$ cat config.mk
export PLATFORM = ihp-sg13g2
export DESIGN_NAME = csa_accumulator
export DESIGN_NICKNAME = d
export VERILOG_FILES = /design/src/rtl/csa_accumulator.sv
export SDC_FILE = /design/constraint.sdc
export NUM_CORES = 1
export LEC_CHECK = 0
export ABC_AREA = 0
export BUFFER_PORTS_ARGS = -buffer_cell sg13g2_buf_4
export CORE_MARGIN = 24
export CORE_UTILIZATION = 46
export DETAILED_ROUTE_END_ITERATION = 6
export GPL_TIMING_DRIVEN = 0
export PLACE_DENSITY = 0.7
export SYNTH_ARGS = -nofsm -noshare
export SYNTH_HDL_FRONTEND = slang
export SYNTH_SLANG_ARGS = --single-unit
export TNS_END_PERCENT = 20
$ cat constraint.sdc
create_clock -name clk -period 2.26 [get_ports clk]
set_input_delay 0.452 -clock clk [delete_from_list [all_inputs] [get_ports clk]]
set_output_delay 0.452 -clock clk [all_outputs]
set_load 0.03 [all_outputs]
$ cat src/rtl/csa_accumulator.sv
// csa_accumulator
//   Multi-operand unsigned accumulator. Each accepted beat is folded into a
//   redundant sum/carry pair with a 3:2 carry-save step, so no carry has to
//   ripple while beats arrive. After the in_last beat, the redundant pair is
//   resolved CHUNK bits per cycle by a small carry-propagate adder. The total
//   is then held on a valid/ready output.
//
// Ports
//   clk, rst_n          rising-edge clock, asynchronous active-low reset
//   in_valid/in_ready   operand stream handshake (ready only while accumulating)
//   in_data             unsigned operand, zero-extended to ACC_W
//   in_last             final operand of the packet, sampled with the beat
//   out_valid/out_ready result handshake
//   out_sum             packet total modulo 2^ACC_W
//   out_count           operand count, saturating at 2^COUNT_W
//   out_ovf             packet held more than 2^COUNT_W operands
module csa_accumulator #(
   parameter int WIDTH   = 8,
   parameter int COUNT_W = 4,
   parameter int CHUNK   = 4
) (
   input  logic                       clk,
   input  logic                       rst_n,
   input  logic                       in_valid,
   output logic                       in_ready,
   input  logic [WIDTH-1:0]           in_data,
   input  logic                       in_last,
   output logic                       out_valid,
   input  logic                       out_ready,
   output logic [WIDTH+COUNT_W-1:0]   out_sum,
   output logic [COUNT_W:0]           out_count,
   output logic                       out_ovf
);

   localparam int ACC_W  = WIDTH + COUNT_W;
   localparam int NCHUNK = (ACC_W + CHUNK - 1) / CHUNK;
   localparam int PAD_W  = NCHUNK * CHUNK;
   localparam int KW     = (NCHUNK > 1) ? $clog2(NCHUNK) : 1;
   localparam int BW     = (PAD_W > 1) ? $clog2(PAD_W) : 1;

   localparam logic [KW-1:0]    LAST_K  = KW'(NCHUNK - 1);
   localparam logic [COUNT_W:0] CNT_MAX = {1'b1, {COUNT_W{1'b0}}};

   typedef enum logic [1:0] {
      ACCUM,
      RESOLVE,
      OUTPUT
   } state_t;

   state_t              state;
   logic [ACC_W-1:0]    s_q, c_q, r_q;
   logic                cy_q;
   logic [COUNT_W:0]    cnt_q;
   logic                ovf_q;
   logic [KW-1:0]       k_q;

   logic                beat;
   logic [ACC_W-1:0]    d_ext;
   logic [ACC_W-1:0]    maj;

   // Chunked resolve datapath: S/C/R are widened to a whole number of
   // chunks so the final (possibly short) chunk needs no special case.
   // The zero padding only feeds the discarded carry-out.
   logic [BW-1:0]       base;
   logic [PAD_W-1:0]    s_pad, c_pad, r_pad;
   logic [CHUNK-1:0]    s_chunk, c_chunk;
   logic [CHUNK:0]      chunk_sum;
   logic [ACC_W-1:0]    r_next;

   assign in_ready  = (state == ACCUM);
   assign out_valid = (state == OUTPUT);
   assign out_sum   = r_q;
   assign out_count = cnt_q;
   assign out_ovf   = ovf_q;

   assign beat  = in_valid && (state == ACCUM);
   assign d_ext = {{COUNT_W{1'b0}}, in_data};
   assign maj   = (s_q & c_q) | (s_q & d_ext) | (c_q & d_ext);

   always_comb begin
      base      = BW'(k_q) * BW'(CHUNK);
      s_pad     = '0;
      c_pad     = '0;
      r_pad     = '0;
      s_pad[ACC_W-1:0] = s_q;
      c_pad[ACC_W-1:0] = c_q;
      r_pad[ACC_W-1:0] = r_q;
      s_chunk   = CHUNK'(s_pad >> base);
      c_chunk   = CHUNK'(c_pad >> base);
      chunk_sum = {1'b0, s_chunk} + {1'b0, c_chunk} + {{CHUNK{1'b0}}, cy_q};
      r_pad     = (r_pad & ~(PAD_W'({CHUNK{1'b1}}) << base))
                | (PAD_W'(chunk_sum[CHUNK-1:0]) << base);
      r_next    = r_pad[ACC_W-1:0];
   end

   always_ff @(posedge clk or negedge rst_n) begin
      if (!rst_n) begin
         state <= ACCUM;
         s_q   <= '0;
         c_q   <= '0;
         r_q   <= '0;
         cy_q  <= 1'b0;
         cnt_q <= '0;
         ovf_q <= 1'b0;
         k_q   <= '0;
      end else begin
         case (state)
            ACCUM: begin
               if (beat) begin
                  s_q <= s_q ^ c_q ^ d_ext;
                  c_q <= {maj[ACC_W-2:0], 1'b0};
                  if (cnt_q == CNT_MAX) begin
                     ovf_q <= 1'b1;
                  end else begin
                     cnt_q <= cnt_q + 1'b1;
                  end
                  if (in_last) begin
                     state <= RESOLVE;
                     k_q   <= '0;
                     cy_q  <= 1'b0;
                  end
               end
            end
            RESOLVE: begin
               r_q  <= r_next;
               cy_q <= chunk_sum[CHUNK];
               if (k_q == LAST_K) begin
                  k_q   <= '0;
                  state <= OUTPUT;
               end else begin
                  k_q <= k_q + 1'b1;
               end
            end
            OUTPUT: begin
               if (out_ready) begin
                  s_q   <= '0;
                  c_q   <= '0;
                  cnt_q <= '0;
                  ovf_q <= 1'b0;
                  state <= ACCUM;
               end
            end
            default: state <= ACCUM;
         endcase
      end
   end

endmodule
* After elaboration in Yosys (flattened, before gate mapping) *
Cells that the tools add are included.

operators by class
  $add $sub $neg = 4
  eq/ne operators = 10
  shifts and indexed selects = 4
  mux-type cells = 25
  bitwise gates (word level) = 10
  reductions and logical operators = 9

operators with widths
  kind                                                    count
  case mux 12 bit (2 select lines)                        2
  two-way mux 12 bit                                      3
  >> shifter 12 x 4 -> 4 bit                              2
  AND 11 x 8 -> 11 bit                                    2
  bitwise OR 11 bit                                       2
  two-way mux 5 bit                                       3
  two-way mux 2 bit                                       7
  AND 12 bit                                              1
  NOT 12 bit                                              1
  bitwise OR 12 bit                                       1
  AND reduction 4 bit                                     3
  left shift 4 x 4 -> 12 bit                              1
  left shift 4 x 4 -> 12 bit (first input constant)       1
  bitwise XOR 12 bit                                      1
  bitwise XOR 12 x 8 -> 12 bit                            1
  AND 11 bit                                              1
  case mux 5 bit (2 select lines)                         1
  inequality test 2 x 1 -> 1 bit (second input constant)  4
  case mux 2 bit (3 select lines)                         1
  AND reduction 3 bit                                     2
  adder 4 x 4 -> 5 bit                                    1
  adder 5 x 1 -> 5 bit                                    1
  adder 5 x 1 -> 5 bit (second input constant)            1
  equality test 5 bit (second input constant)             1
  other kinds (10)                                        18

storage, ports and cells
  flip-flop bits (word level) = 47
  output and inout bits = 20
  word-level logic and storage cells = 70

* Depth between registers and ports, before layout *
Gate-level depths: netlist of run 1.

  depth in word-level cells = 5
  gate-level depth with buffers = 8

* Worst setup path before layout of run 1 *
No wires, ideal clock.

  kind = reg2reg
  from = register k_q[0]
  to = register cy_q
  arrival time = 1,179 ps
  data required time = 2,141 ps
  setup slack = 962 ps
  stages on the path, launching flop included = 8
  path buffers = 0
  clock period less this slack = 1,298 ps
  cell sequence = dfrbpq_1 > mux2_1 > a22oi_1 > or2_1 > nand4_1 > a21oi_2 > o21ai_1 > a21o_1

on the way
  longest elaborated chain between the ends = 4
  elaborated cells on any way between the ends = 5

ends and longest elaborated chain
  item                                           RTL line  source
  start: declaration                             55        logic [KW-1:0] k_q;
  start signal: assignment                       131       k_q <= k_q + 1'b1;
  >> shifter 12 x 4 -> 4 bit (on tied branches)  88, 89
  adder 4 x 4 -> 5 bit (*)                       90        chunk_sum = {1'b0, s_chunk} + {1'b0, c_chunk} + {{CHUNK{1'b0}}, cy_q};
  adder 5 x 1 -> 5 bit (*)                       90
  case mux 1 bit (2 select lines) (*)            107       case (state)
  end signal: assignment                         126       cy_q <= chunk_sum[CHUNK];
  end: declaration                               52        logic cy_q;

Mark *: on every way between the ends. The rest lies on a longest branch, timed or not.
A chain may end at the register's enable or synchronous reset.

* Worst setup path in the final report of run 1 *
  from = register state[1]
  to = register cnt_q[3], in the netlist out_count[3]

on the way
  longest elaborated chain between the ends = 4
  elaborated cells on any way between the ends = 9

ends and longest elaborated chain
  item                                             RTL line  source
  start: declaration                               50        state_t state;
  start signal: assignment                         98        state <= ACCUM;
  start signal: assignment                         118       state <= RESOLVE;
  start signal: assignment                         129       state <= OUTPUT;
  zero test 2 bit                                  76, 107
  logical AND 1 bit                                76        assign beat = in_valid && (state == ACCUM);
  inequality test 2 x 1 -> 1 bit (no source line)  -
  AND reduction 4 bit (no source line)             -
  end signal: assignment                           115       cnt_q <= cnt_q + 1'b1;
  end: declaration                                 53        logic [COUNT_W:0] cnt_q;

Several ways; a longest one is shown, not always the timed one.

==> run summary, run 1 <==
The endpoint identified for the worst register-to-register timing path is out_count[3]. The post-synthesis register bit count came out at 46. After clock tree synthesis, the clock-pin slew on the worst setup and hold paths is 0.04 ns. The first TritonRoute pass finished after 4 iterations.

For the worst setup path, the data required time is 2.37 ns. From synthesis to final layout, the design area changed by 16.3%. Headroom to the max-slew limit came out at 89.7%.

The worst hold path terminates at out_ovf. The final hold violation count was 0. The run gives 21300 um^2 as the die area. In this run the tool buffered the top-level ports with 32 buffer cells.

TritonCTS built the clock tree. Summing over every cut layer, the via total after detailed routing is 1887. The number of nets in the layout was 327; the total core area was 9250 um^2. The repair_antennas step left the layout with diodes totalling 0.

Once layout is complete, the cells apart from fillers number 314. For this design the ratio of total power to cell area is 713 nW/um^2. For the number of nets with antenna violations after routing, the log shows 0. The total overflow left after global routing is 0. The worst setup path is captured at a flop.

The total wire length was 8.26 mm; the remaining routing DRC violations was 0. The most common cell in the synthesized netlist is dfrbpq_1. Kind of start point of the critical path: a flop. Routed length on Metal3: 3.84 mm.

The path category of the worst min-delay check is flop to flop. Cell at the root of the clock tree: buf_4. Worst-margin pin slew: 0.259 ns. The largest total area in the synthesized netlist belongs to dfrbpq_1.

The startpoint identified for the worst register-to-register timing path is state[1]. Clock tree synthesis inserted a total of 9 buffers. The depth of the worst register-to-register path is 9. In the synthesized netlist, the number of instances is 255.

The count of yosys warnings during synthesis is 1, and the overall power after layout is 3.67 mW. In this run the horizontal extent of the chip is 146 um. After layout, the worst setup slack is 0.555 ns. The share of the yosys chip area belonging to registers is 50.9%.

The initialized floorplan defines 25 standard-cell rows. VDD sags by at most 7.12 mV. Cells with a size suffix above 1 make up 14.3% of the layout.

For this floorplan the total number of well-tap instances is 0. Hold repair after CTS inserted 0 buffers. Across all register-to-register paths, the minimum setup slack is 0.56 ns. The number of slew-limit violations in the final report came out at 0.

In this run the worst path has a maximum fanout of 8. Global routing consumed, over all layers together, 5.47% of the routing resources. In this run the static leakage power is 282 nW. In this run the count of I/O pins placed on the die edge is 33. Setup violations remaining at the end of the flow were counted as 0.

The flow ran to the end, and the final reports show no timing, DRC or antenna violations. Number of gates resized after CTS: 0. The logs give 4430 um^2 for the netlist area before placement and 0.493 for the final weighted congestion of routability-driven global placement. At the placement stage, the worst setup path has a slack of 0.526 ns. The tools report the data arrival time of the critical path as 1.81 ns. The run gives 2 as the maximum clock path buffer count.

The first global-routing pass estimated 13.2 mm of wire. The H-tree was split into 3 levels. For this block, the initial DRC count from the detailed router was 88. For the number of max-fanout violations in the final report, the log shows 0. The maximum number of pins on one net before global-route repair was 9. Among all flip-flop cells after synthesis, the most frequent one is dfrbpq_1. The via count of the first global-routing pass was 2048; the total clock sinks was 46.

The mean instance size in the synthesized netlist was 17.4 um^2. The tightest hold margin is 0.300 ns, and the height of the die is 146 um. The clock latency of the later-clocked register in the worst-skew pair came out at 0.23 ns. Startpoint of the most critical hold path: out_ovf. After routing, the total negative slack on setup checks comes to 0 ns.

The worst setup path is of the flop to flop kind. Max-cap violation count: 0. The logs give 0.00327 ns for the largest clock skew in the final design and 99 um for the Metal4 wire length. After legalization and detailed placement, the total HPWL measured 6.39 mm.

The starting density of the core is 47.8%, and the cell count after placement is 303. Counting instances, the worst hold path has a depth of 2. The number of nets handed over by synthesis was 268. The detail-routed net length per standard cell is 26.3 um. Setup repair after global routing left no endpoint under its margin. The run gives 0 as the number of antenna violations at the first check in global routing. Of the post-synthesis cell area, the dominant cell type holds 50.9%. The minimum clock period after layout works out to 1.70 ns. The final clock period utilization by the worst path is 75.4%, and the number of distinct library cells after synthesis is 22. Timing would allow up to 0.587 GHz. Yosys attributes the largest share of cell area to dfrbpq_1, mux2_1, xor2_1.

The detailed router put a total of 4.32 mm of wire on Metal2. The commonest cells after synthesis are dfrbpq_1, nand2_1, xor2_1. Post-CTS timing repair inserted 0 buffers for setup. After detailed routing, the number of vias per cell comes to 6.01.
## worst max-delay path: stages (launching register included)
cell and delay [ns]:
dfrbpq_1 0.25, nand2b_1 0.21, inv_1 0.11, buf_1 0.20, and2_1 0.13, buf_1 0.07, buf_1 0.20, buf_1 0.14
buf_1 0.19, nor2_1 0.09
## flip-flops by register name, summed over array words and instances, names as in the netlist
name	cells
out_ovf	1
out_count	5
k_q	2
c_pad	11
out_sum	12
cy_q	1
s_pad	12
state	2
## cell families after synthesis
kind of cell	after synthesis	synth area share, %
compound gates	44	9.83
flops	46	50.9
simple gates	94	17.5
xor+xnor	32	10.5
buf+inv	18	2.62
mux	21	8.61
## per-layer routing
| layer | track usage [%] | part of all wire (%) |
|---|---|---|
| Metal5 | 0 | 0 |
| Metal4 | 0 | 1.2 |
| Metal3 | 9.03 | 46 |
| Metal2 | 13.3 | 52 |
## placed cells by master (no fill, tap or decap), types with 10 or more instances in the layout
master / synthesis / final
a21oi_1: 14 / 14
a22oi_1: 10 / 10
buf_1: 6 / 22
buf_4: 0 / 41
dfrbpq_1: 46 / 46
inv_1: 10 / 12
mux2_1: 21 / 21
nand2_1: 37 / 37
nor2_1: 21 / 21
o21ai_1: 16 / 16
xor2_1: 25 / 25
## stage by stage
| stage | utilization [%] | cell area [um^2] |
|---|---|---|
| after global placement | 52.8 | 4890 |
| after CTS | 55.6 | 5150 |
| after detailed placement | 54.1 | 5010 |
| after global routing | 55.6 | 5150 |
| after floorplan | - | 4430 |
| final | 55.6 | 5150 |
## power breakdown
part,switching (mW),internal [mW]
registers,0.231,1.63
logic,0.774,0.706
clock network,0.180,0.149
total,1.18,2.49
## layout make-up
type | count | area [um^2]
Fill cell | 524 | 4110
Sequential cell | 46 | 2250
Multi-Input combinational cell | 191 | 2060
Timing Repair Buffer | 48 | 581
Clock buffer | 9 | 131
Buffer | 8 | 61.7
Inverter | 10 | 54.4
Clock inverter | 2 | 10.9
## worst max-delay path by stage
stage                   start      endpoint  slack (ns)  depth (start not counted)
finish               state[1]  out_count[3]        0.56                          9
global route         state[1]  out_count[3]        0.39                          9
CTS                  state[1]  out_count[3]        0.57                          9
detailed placement  out_ready      c_pad[5]        0.53                          8
global placement     in_valid      s_pad[4]        0.70                          8
floorplan              k_q[0]          cy_q        0.96                          7
Power figures use the tool's default switching activity.
==> run 2: changes to the inputs <==
ABC_AREA = 1   (was 0)
clock period = 1.6 ns   (was 2.26 ns; I/O delays follow)
==> run 2 against run 1 <==
Clock power is 42% higher; via count is 7.5% higher; cell area is 2.4% lower; die area is 1.6% lower; clock skew is 0.0049 ns higher; clock-buffer cell count stayed put; routed wire length is 1.0% higher; cell count is 11% higher; worst setup slack worse by 0.42 ns.
==> run summary, run 2 <==
For the data arrival time of the critical path, the log shows 1.58 ns (was 1.81 ns). The worst-margin pin slew is 0.301 ns (was 0.259 ns). The well tap count is 0 (unchanged).

The height of the die was 145 um (was 146 um). The endpoint required time on the critical path came out at 1.71 ns (was 2.37 ns). The number of slew-limit violations in the final report came out at 0 (unchanged).

The first-pass GRT wire length is 13.4 mm (was 13.2 mm). The delay of the slowest critical-path stage was 0.23 ns (was 0.25 ns). The largest clock skew in the final design is 0.00814 ns (was 0.00327 ns). Total clock sinks: 46 (unchanged). The maximum number of pins on one net before global-route repair is 9 (unchanged), and the first-iteration detailed-routing DRC count is 107 (was 88). The max-cap violation count was 0 (unchanged). The total core area was 8750 um^2 (was 9250 um^2); the via count of the first global-routing pass was 2122 (was 2048). The logs give 4.40 mm (was 4.32 mm) for the sum of routed wire segments on Metal2 and 0 (unchanged) for the diode insertion count for antenna repair. The count of buffers inserted at the top-level ports came out at 32 (unchanged).

The tools report the number of nets in the layout as 362 (was 327). The highest-delay cell along the critical path is dfrbpq_1 (unchanged). For the count of yosys warnings during synthesis, the log shows 1 (unchanged). The Metal4 wire length came out at 173 um (was 99 um). The kind of critical path is flop to flop (unchanged). The proportion of layout cells with a drive suffix above 1 is 17.2% (was 14.3%), and the final hold violation count is 0 (unchanged). The via density per instance came out at 5.81 (was 6.01). Number of max-fanout violations in the final report: 0 (unchanged). Largest fanout on the critical path: 8 (unchanged). Maximum level of the CTS H-tree: 3 (unchanged). Most numerous cell types in the synthesized netlist: dfrbpq_1, inv_1, nand2_1 (was dfrbpq_1, nand2_1, xor2_1). The logs give 4320 um^2 (was 4430 um^2) for the netlist area before placement and 0 (unchanged) for the number of antenna violations at the first check in global routing. Synthesized netlist cell count: 293 (was 255).

The tightest hold margin is 0.242 ns (was 0.300 ns), and the number of top-level pins is 33 (unchanged). Top cells by area in the synthesized netlist: dfrbpq_1, o21ai_1, nand2_1 (was dfrbpq_1, mux2_1, xor2_1). The aggregate global routing overflow came out at 0 (unchanged). Path category of the worst min-delay check: input pin to flop (was flop to flop). Kind of start point of the critical path: a flop (unchanged). The logs give 24 (was 25) for the number of standard-cell rows in the floorplan and 2028 (was 1887) for the routed via count. The flow ran to the end, and the final reports show no timing, DRC or antenna violations. The area added between synthesis and finish is 16.4% (was 16.3%), and the first-pass detailed-route iteration total is 4 (unchanged). TritonCTS built the clock tree. For the count of endpoints failing setup in the final report, the log shows 0 (unchanged). Total clock buffers created by CTS: 9 (unchanged). Cell at the root of the clock tree: buf_4 (unchanged).

Setup repair after global routing left no endpoint under its margin. For the number of nets produced by synthesis, the log shows 306 (was 268). Power per cell area: 1010 nW/um^2 (was 713 nW/um^2). The starting density of the core is 49.3% (was 47.8%).

The number of nets with antenna violations after routing was 0 (unchanged); the final sum of negative setup slack was 0 ns (unchanged). The logs give 259 nW (was 282 nW) for the standby leakage power and 88.0% (was 89.7%) for the relative slew slack. The clock latency of the later-clocked register in the worst-skew pair was 0.23 ns (about the same); the minimum clock period after layout was 1.47 ns (was 1.70 ns). Ordered cell list for the critical path: inv_2 -> nor2_2 -> a21oi_2 -> inv_1 -> nor2_2 -> inv_2 -> buf_2 -> a21oi_2 -> nor2b_2 -> nand2_2 -> nor2_2 -> and2_1 -> nor3_2 (was nand2b_1 -> inv_1 -> buf_1 -> and2_1 -> buf_1 -> buf_1 -> buf_1 -> buf_1 -> nor2_1). Endpoint kind of the worst setup timing path: a flop (unchanged).

Dominant register cell in the synthesized netlist: dfrbpq_1 (unchanged). The tools report the aggregate global-route resource usage as 5.67% (was 5.47%). Highest-count cells in the layout ignoring fill and taps: inv_1, dfrbpq_1, buf_4 (was dfrbpq_1, buf_4, nand2_1). The die width is 145 um (was 146 um). The logs give 0 (unchanged) for the remaining routing DRC violations and 6.75 mV (was 7.12 mV) for the worst vdd rail ir drop. The mean instance size in the synthesized netlist was 14.7 um^2 (was 17.4 um^2); the final clock period utilization by the worst path was 91.6% (was 75.4%). The detail-routed net length per standard cell was 23.9 um (was 26.3 um); the post-CTS setup repair buffer count was 0 (unchanged).

For the number of distinct library cells after synthesis, the log shows 27 (was 22). The die area came out at 21000 um^2 (was 21300 um^2). The fraction of synthesized cell area taken by the top area cell type is 52.2% (was 50.9%), and the share of the yosys chip area belonging to registers is 52.2% (was 50.9%). The logs give 0.496 (was 0.493) for the final weighted congestion of routability-driven global placement and 6.69 mm (was 6.39 mm) for the HPWL reported at the end of detailed placement.

Post-synthesis register bit count: 46 (unchanged). The routed length on Metal3 came out at 3.77 mm (was 3.84 mm). The total wire length was 8.35 mm (was 8.26 mm); the clock slew seen by the registers of the worst setup and hold paths was 0.05 ns (was 0.04 ns). Maximum clock frequency: 0.682 GHz (was 0.587 GHz).

Most prevalent standard cell on the critical path: nor2_2 (was buf_1). The cell with the most instances after synthesis is dfrbpq_1 (unchanged). The most common library cell in the layout ignoring fill and taps is inv_1 (was dfrbpq_1). The maximum clock path buffer count is 2 (unchanged). Library cell with the largest summed area after synthesis: dfrbpq_1 (unchanged).
run 2: cell count changes after synthesis, sizes merged, moves of 6 or more:
cell   change
a21oi      +6
mux2      -19
nand3     +13
o21ai     +19
a22oi      -9
nand2      +6
inv       +38
nor3      +18
xor2      -22
nor2       +8
run 2: logic make-up (layout without fill, tap and decap cells):
logic type             Yosys count  after routing  synth area share [%]
AND/OR/NAND/NOR                129            129                  25.5
AO/OA/AOI/OAI                   59             59                  12.8
buffers and inverters           52            108                  6.94
flip-flops                      46             46                  52.2
XOR/XNOR                         5              5                  1.68
multiplexers                     2              2                 0.841
run 2: power by group:
part           internal (mW)  total (mW)  switching, mW
Sequential              2.31        2.55          0.235
Clock                  0.211       0.468          0.257
Combinational          0.806        2.08           1.27
run 2: worst max-delay path: cells and delay by family, from the launching register on:
| kind | cells | cell delay [ns] |
|---|---|---|
| and+or+nand+nor | 7 | 0.60 |
| buffers and inverters | 4 | 0.34 |
| DFF | 1 | 0.23 |
| AOI/OAI and AO/OA | 2 | 0.20 |
run 2: worst paths after layout:
kind / startpoint / to / slack [ns] / cells past startpoint
min reg2reg: out_ovf / out_ovf / 0.29 / 2
max: state[1] / out_count[4] / 0.13 / 13
max in group asynchronous: rst_n / k_q[0] / 0.81 / 3
min: out_ready / state[1] / 0.24 / 2
min in group asynchronous: rst_n / s_pad[5] / 0.41 / 2
max reg2reg: state[1] / out_count[4] / 0.13 / 13
run 2: layout make-up:
| class | instances | area [um^2] |
|---|---|---|
| Multi-Input combinational cell | 195 | 1770 |
| Fill cell | 492 | 3730 |
| Timing Repair Buffer | 45 | 562 |
| Clock inverter | 2 | 10.9 |
| Inverter | 48 | 270 |
| Buffer | 4 | 29.0 |
| Sequential cell | 46 | 2250 |
| Clock buffer | 9 | 131 |
run 2: what timing repair did:
item / in CTS / in global routing
hold buffers: 0 / 0
gates resized for setup: 0 / 3
setup endpoints to repair: 0 / 10
run 2: stage by stage:
step	instance area, um^2	power (mW)	setup slack (ns)	util (%)	instances
CTS	5020	5.12	0.0238	57.3	349
global route	5020	5.46	0.0137	57.4	349
global placement	4780	4.55	0.152	54.6	325
finish	5020	5.10	0.134	57.4	349
floorplan	4320	3.92	0.394	-	293
detailed placement	4880	4.66	-0.00583	55.7	338
run 2: per-layer routing:
metal	vias up	GRT usage, %	part of all wire, %
Metal5	-	0	0
Metal2	896	13.9	53
Metal1	1100	-	-
Metal4	0	0.150	2.1
Metal3	32	9.18	45
==> run 3: changes to the inputs <==
ABC_AREA = 0   (was 1)
CORE_UTILIZATION = 40   (was 46)
PLACE_DENSITY = 0.63   (was 0.7)
==> run 3 against run 2 <==
Die area increased by 12%; non-clock buffer count increased by 9; clock power down 2%; sequential power rose by 3%; cell count decreased by 9.5%; critical path type unchanged; worst hold slack gained 0.010 ns; first-iteration DRC count grew 52%; total power is 2.6% higher.
==> run summary, run 3 (same netlist as run 1, synthesis figures left out) <==
The aggregate global-route resource usage was 5.03% (was 5.67%); the total core area was 10700 um^2 (was 8750 um^2). The register area was 2260 um^2 (was 2250 um^2). The run gives 1.62 ns (was 1.58 ns) as the data arrival time of the critical path. First-pass detailed-route iteration total: 4 (unchanged). Highest-count cells in the layout ignoring fill and taps: dfrbpq_1, buf_4, nand2_1 (was inv_1, dfrbpq_1, buf_4).

The largest fanout on the critical path works out to 8 (unchanged). Metal4 track demand over resource: 0.0193% (was 0.150%). For the well tap count, the log shows 0 (unchanged). The first-pass GRT wire length came out at 13.1 mm (was 13.4 mm).

TritonCTS built the clock tree. The endpoint required time on the critical path was 1.71 ns (about the same). The Metal2 track demand over resource came out at 12.8% (was 13.9%).

Maximum clock path buffer count: 2 (unchanged). The logs give 6.54 mm (was 6.69 mm) for the HPWL reported at the end of detailed placement and 0 (unchanged) for the number of slew-limit violations in the final report. The number of max-fanout violations in the final report was 0 (unchanged); the cell count after placement was 303 (was 338). For the count of filler cells inserted in the layout, the log shows 618 (was 492).

The tools report the startpoint of the most critical hold path as out_ready (unchanged). Most used routing layer: Metal2 (unchanged). The tools report the startpoint of the most critical register-to-register path as k_q[1] (was state[1]). Max-cap violation count: 0 (unchanged). The depth of the worst register-to-register path is 10 (was 13), and the count of buffers inserted at the top-level ports is 32 (unchanged). For the largest clock skew in the final design, the log shows 0.00503 ns (was 0.00814 ns). The relative slew slack is 89.2% (was 88.0%). The aggregate global routing overflow came out at 0 (unchanged). The total clock sinks is 46 (unchanged), and the die width is 153 um (was 145 um).

The maximum clock frequency was 0.665 GHz (was 0.682 GHz); the die area was 23500 um^2 (was 21000 um^2). For the starting density of the core, the log shows 41.2% (was 49.3%). The tools report the number of nets with antenna violations after routing as 0 (unchanged).

The via density per instance was 5.97 (was 5.81); the worst hold path cell count was 2 (unchanged). The clock latency of the later-clocked register in the worst-skew pair is 0.23 ns (about the same), and the maximum level of the CTS H-tree is 3 (unchanged). The clock slew seen by the registers of the worst setup and hold paths was 0.05 ns (about the same); the footprint of the multi-input gates was 2060 um^2 (was 1770 um^2). The number of top-level pins is 33 (unchanged), and the height of the die is 153 um (was 145 um).

The worst-margin pin slew was 0.270 ns (was 0.301 ns). Number of standard-cell rows in the floorplan: 27 (was 24). For the count of endpoints failing setup in the final report, the log shows 0 (unchanged). The run gives 329 (was 362) as the number of nets in the layout. The minimum clock period after layout was 1.50 ns (was 1.47 ns).

The endpoint kind of the worst setup timing path was a flop (unchanged). Most common library cell in the layout ignoring fill and taps: dfrbpq_1 (was inv_1). The tools report the utilization after layout as 48.3% (was 57.4%).

The tools report the Metal3 usage in global routing as 7.88% (was 9.18%). The first-iteration detailed-routing DRC count is 163 (was 107). Final weighted congestion of routability-driven global placement: 0.480 (was 0.496). The placed instance area was 5010 um^2 (was 4880 um^2). The total of hold buffers inserted after clock tree synthesis was 0 (unchanged).

The power per cell area came out at 1010 nW/um^2 (about the same). The area added between synthesis and finish works out to 17.2% (was 16.4%). Kind of start point of the critical path: a flop (unchanged).

The final hold violation count was 0 (unchanged). The endpoint of the lowest-slack register-to-register path is out_sum[3] (was out_count[4]). The total wire length was 8.41 mm (was 8.35 mm); the number of antenna violations at the first check in global routing was 0 (unchanged). For the count of placed standard cells in the final layout, fillers left out, the log shows 316 (was 349).

The final clock period utilization by the worst path was 93.9% (was 91.6%). For the total clock buffers created by CTS, the log shows 9 (unchanged). The flow ran to the end, and the final reports show no timing, DRC or antenna violations. For the maximum number of pins on one net before global-route repair, the log shows 9 (unchanged).

The tools report the cell at the root of the clock tree as buf_4 (unchanged). The path category of the worst min-delay check was input pin to flop (unchanged). The routed via count was 1888 (was 2028). The kind of critical path is flop to flop (unchanged).

Worst-case hold path end point: state[1] (unchanged). The worst setup slack for register-to-register paths came out at 0.1 ns (was 0.13 ns). The worst vdd rail ir drop was 6.40 mV (was 6.75 mV); the final design instance area without fill was 5190 um^2 (was 5020 um^2). The remaining routing DRC violations was 0 (unchanged); the proportion of layout cells with a drive suffix above 1 was 17.4% (was 17.2%). The via count of the first global-routing pass is 1993 (was 2122). For the standby leakage power, the log shows 378 nW (was 259 nW). The detail-routed net length per standard cell was 26.6 um (was 23.9 um); the diode insertion count for antenna repair was 0 (unchanged).
## run 3: stage by stage
| step | hold WS (ns) | setup TNS (ns) | power, mW | setup slack [ns] |
|---|---|---|---|---|
| floorplan | 0.288 | 0 | 4.06 | 0.302 |
| global route | 0.246 | -0.0122 | 5.56 | -0.00740 |
| global placement | 0.293 | 0 | 4.69 | 0.0673 |
| detailed placement | 0.295 | -2.78 | 4.77 | -0.188 |
| finish | 0.253 | 0 | 5.23 | 0.0970 |
| CTS | 0.242 | 0 | 5.24 | 0.00794 |
## run 3: cell type report
type,count,share of cell area [%]
Inverter,10,1.05
Multi-Input combinational cell,191,39.6
Buffer,8,1.19
Timing Repair Buffer,50,11.9
Clock buffer,9,2.52
Sequential cell,46,43.5
Clock inverter,2,0.210
## run 3: what timing repair did
item,4_1_cts,5_1_grt
setup buffers,1,1
pin swaps,0,1
gates cloned,0,0
endpoints found under the setup margin,16,28
resized for setup,3,6
## run 3: routing by layer
layer	vias to the layer above	wire length, um
Metal3	27	3740
Metal5	-	0
Metal4	0	108
Metal2	839	4560
Metal1	1022	-
## run 3: worst max-delay path: stages (launching register included)
cell and delay, ns:
dfrbpq_1 0.23, nor2b_1 0.17, buf_2 0.13, buf_2 0.13
a22oi_1 0.08, nand2b_1 0.11, nand4_1 0.06, buf_4 0.10
a21oi_2 0.11, or4_1 0.23, nand3_1 0.04
## run 3: power by group
part	internal [mW]	switching, mW
sequential	2.31	0.325
combinational	1.03	1.11
clock	0.210	0.248
## run 3: worst max path at each step
stage	from	endpoint	slack (ns)
6_report	k_q[1]	out_sum[3]	0.1
4_1_cts	state[1]	out_count[3]	0.008
5_1_grt	k_q[1]	out_sum[11]	-0.007
2_1_floorplan	k_q[0]	cy_q	0.30
3_5_place_dp	state[1]	out_count[0]	-0.19
3_3_place_gp	state[1]	out_count[0]	0.07
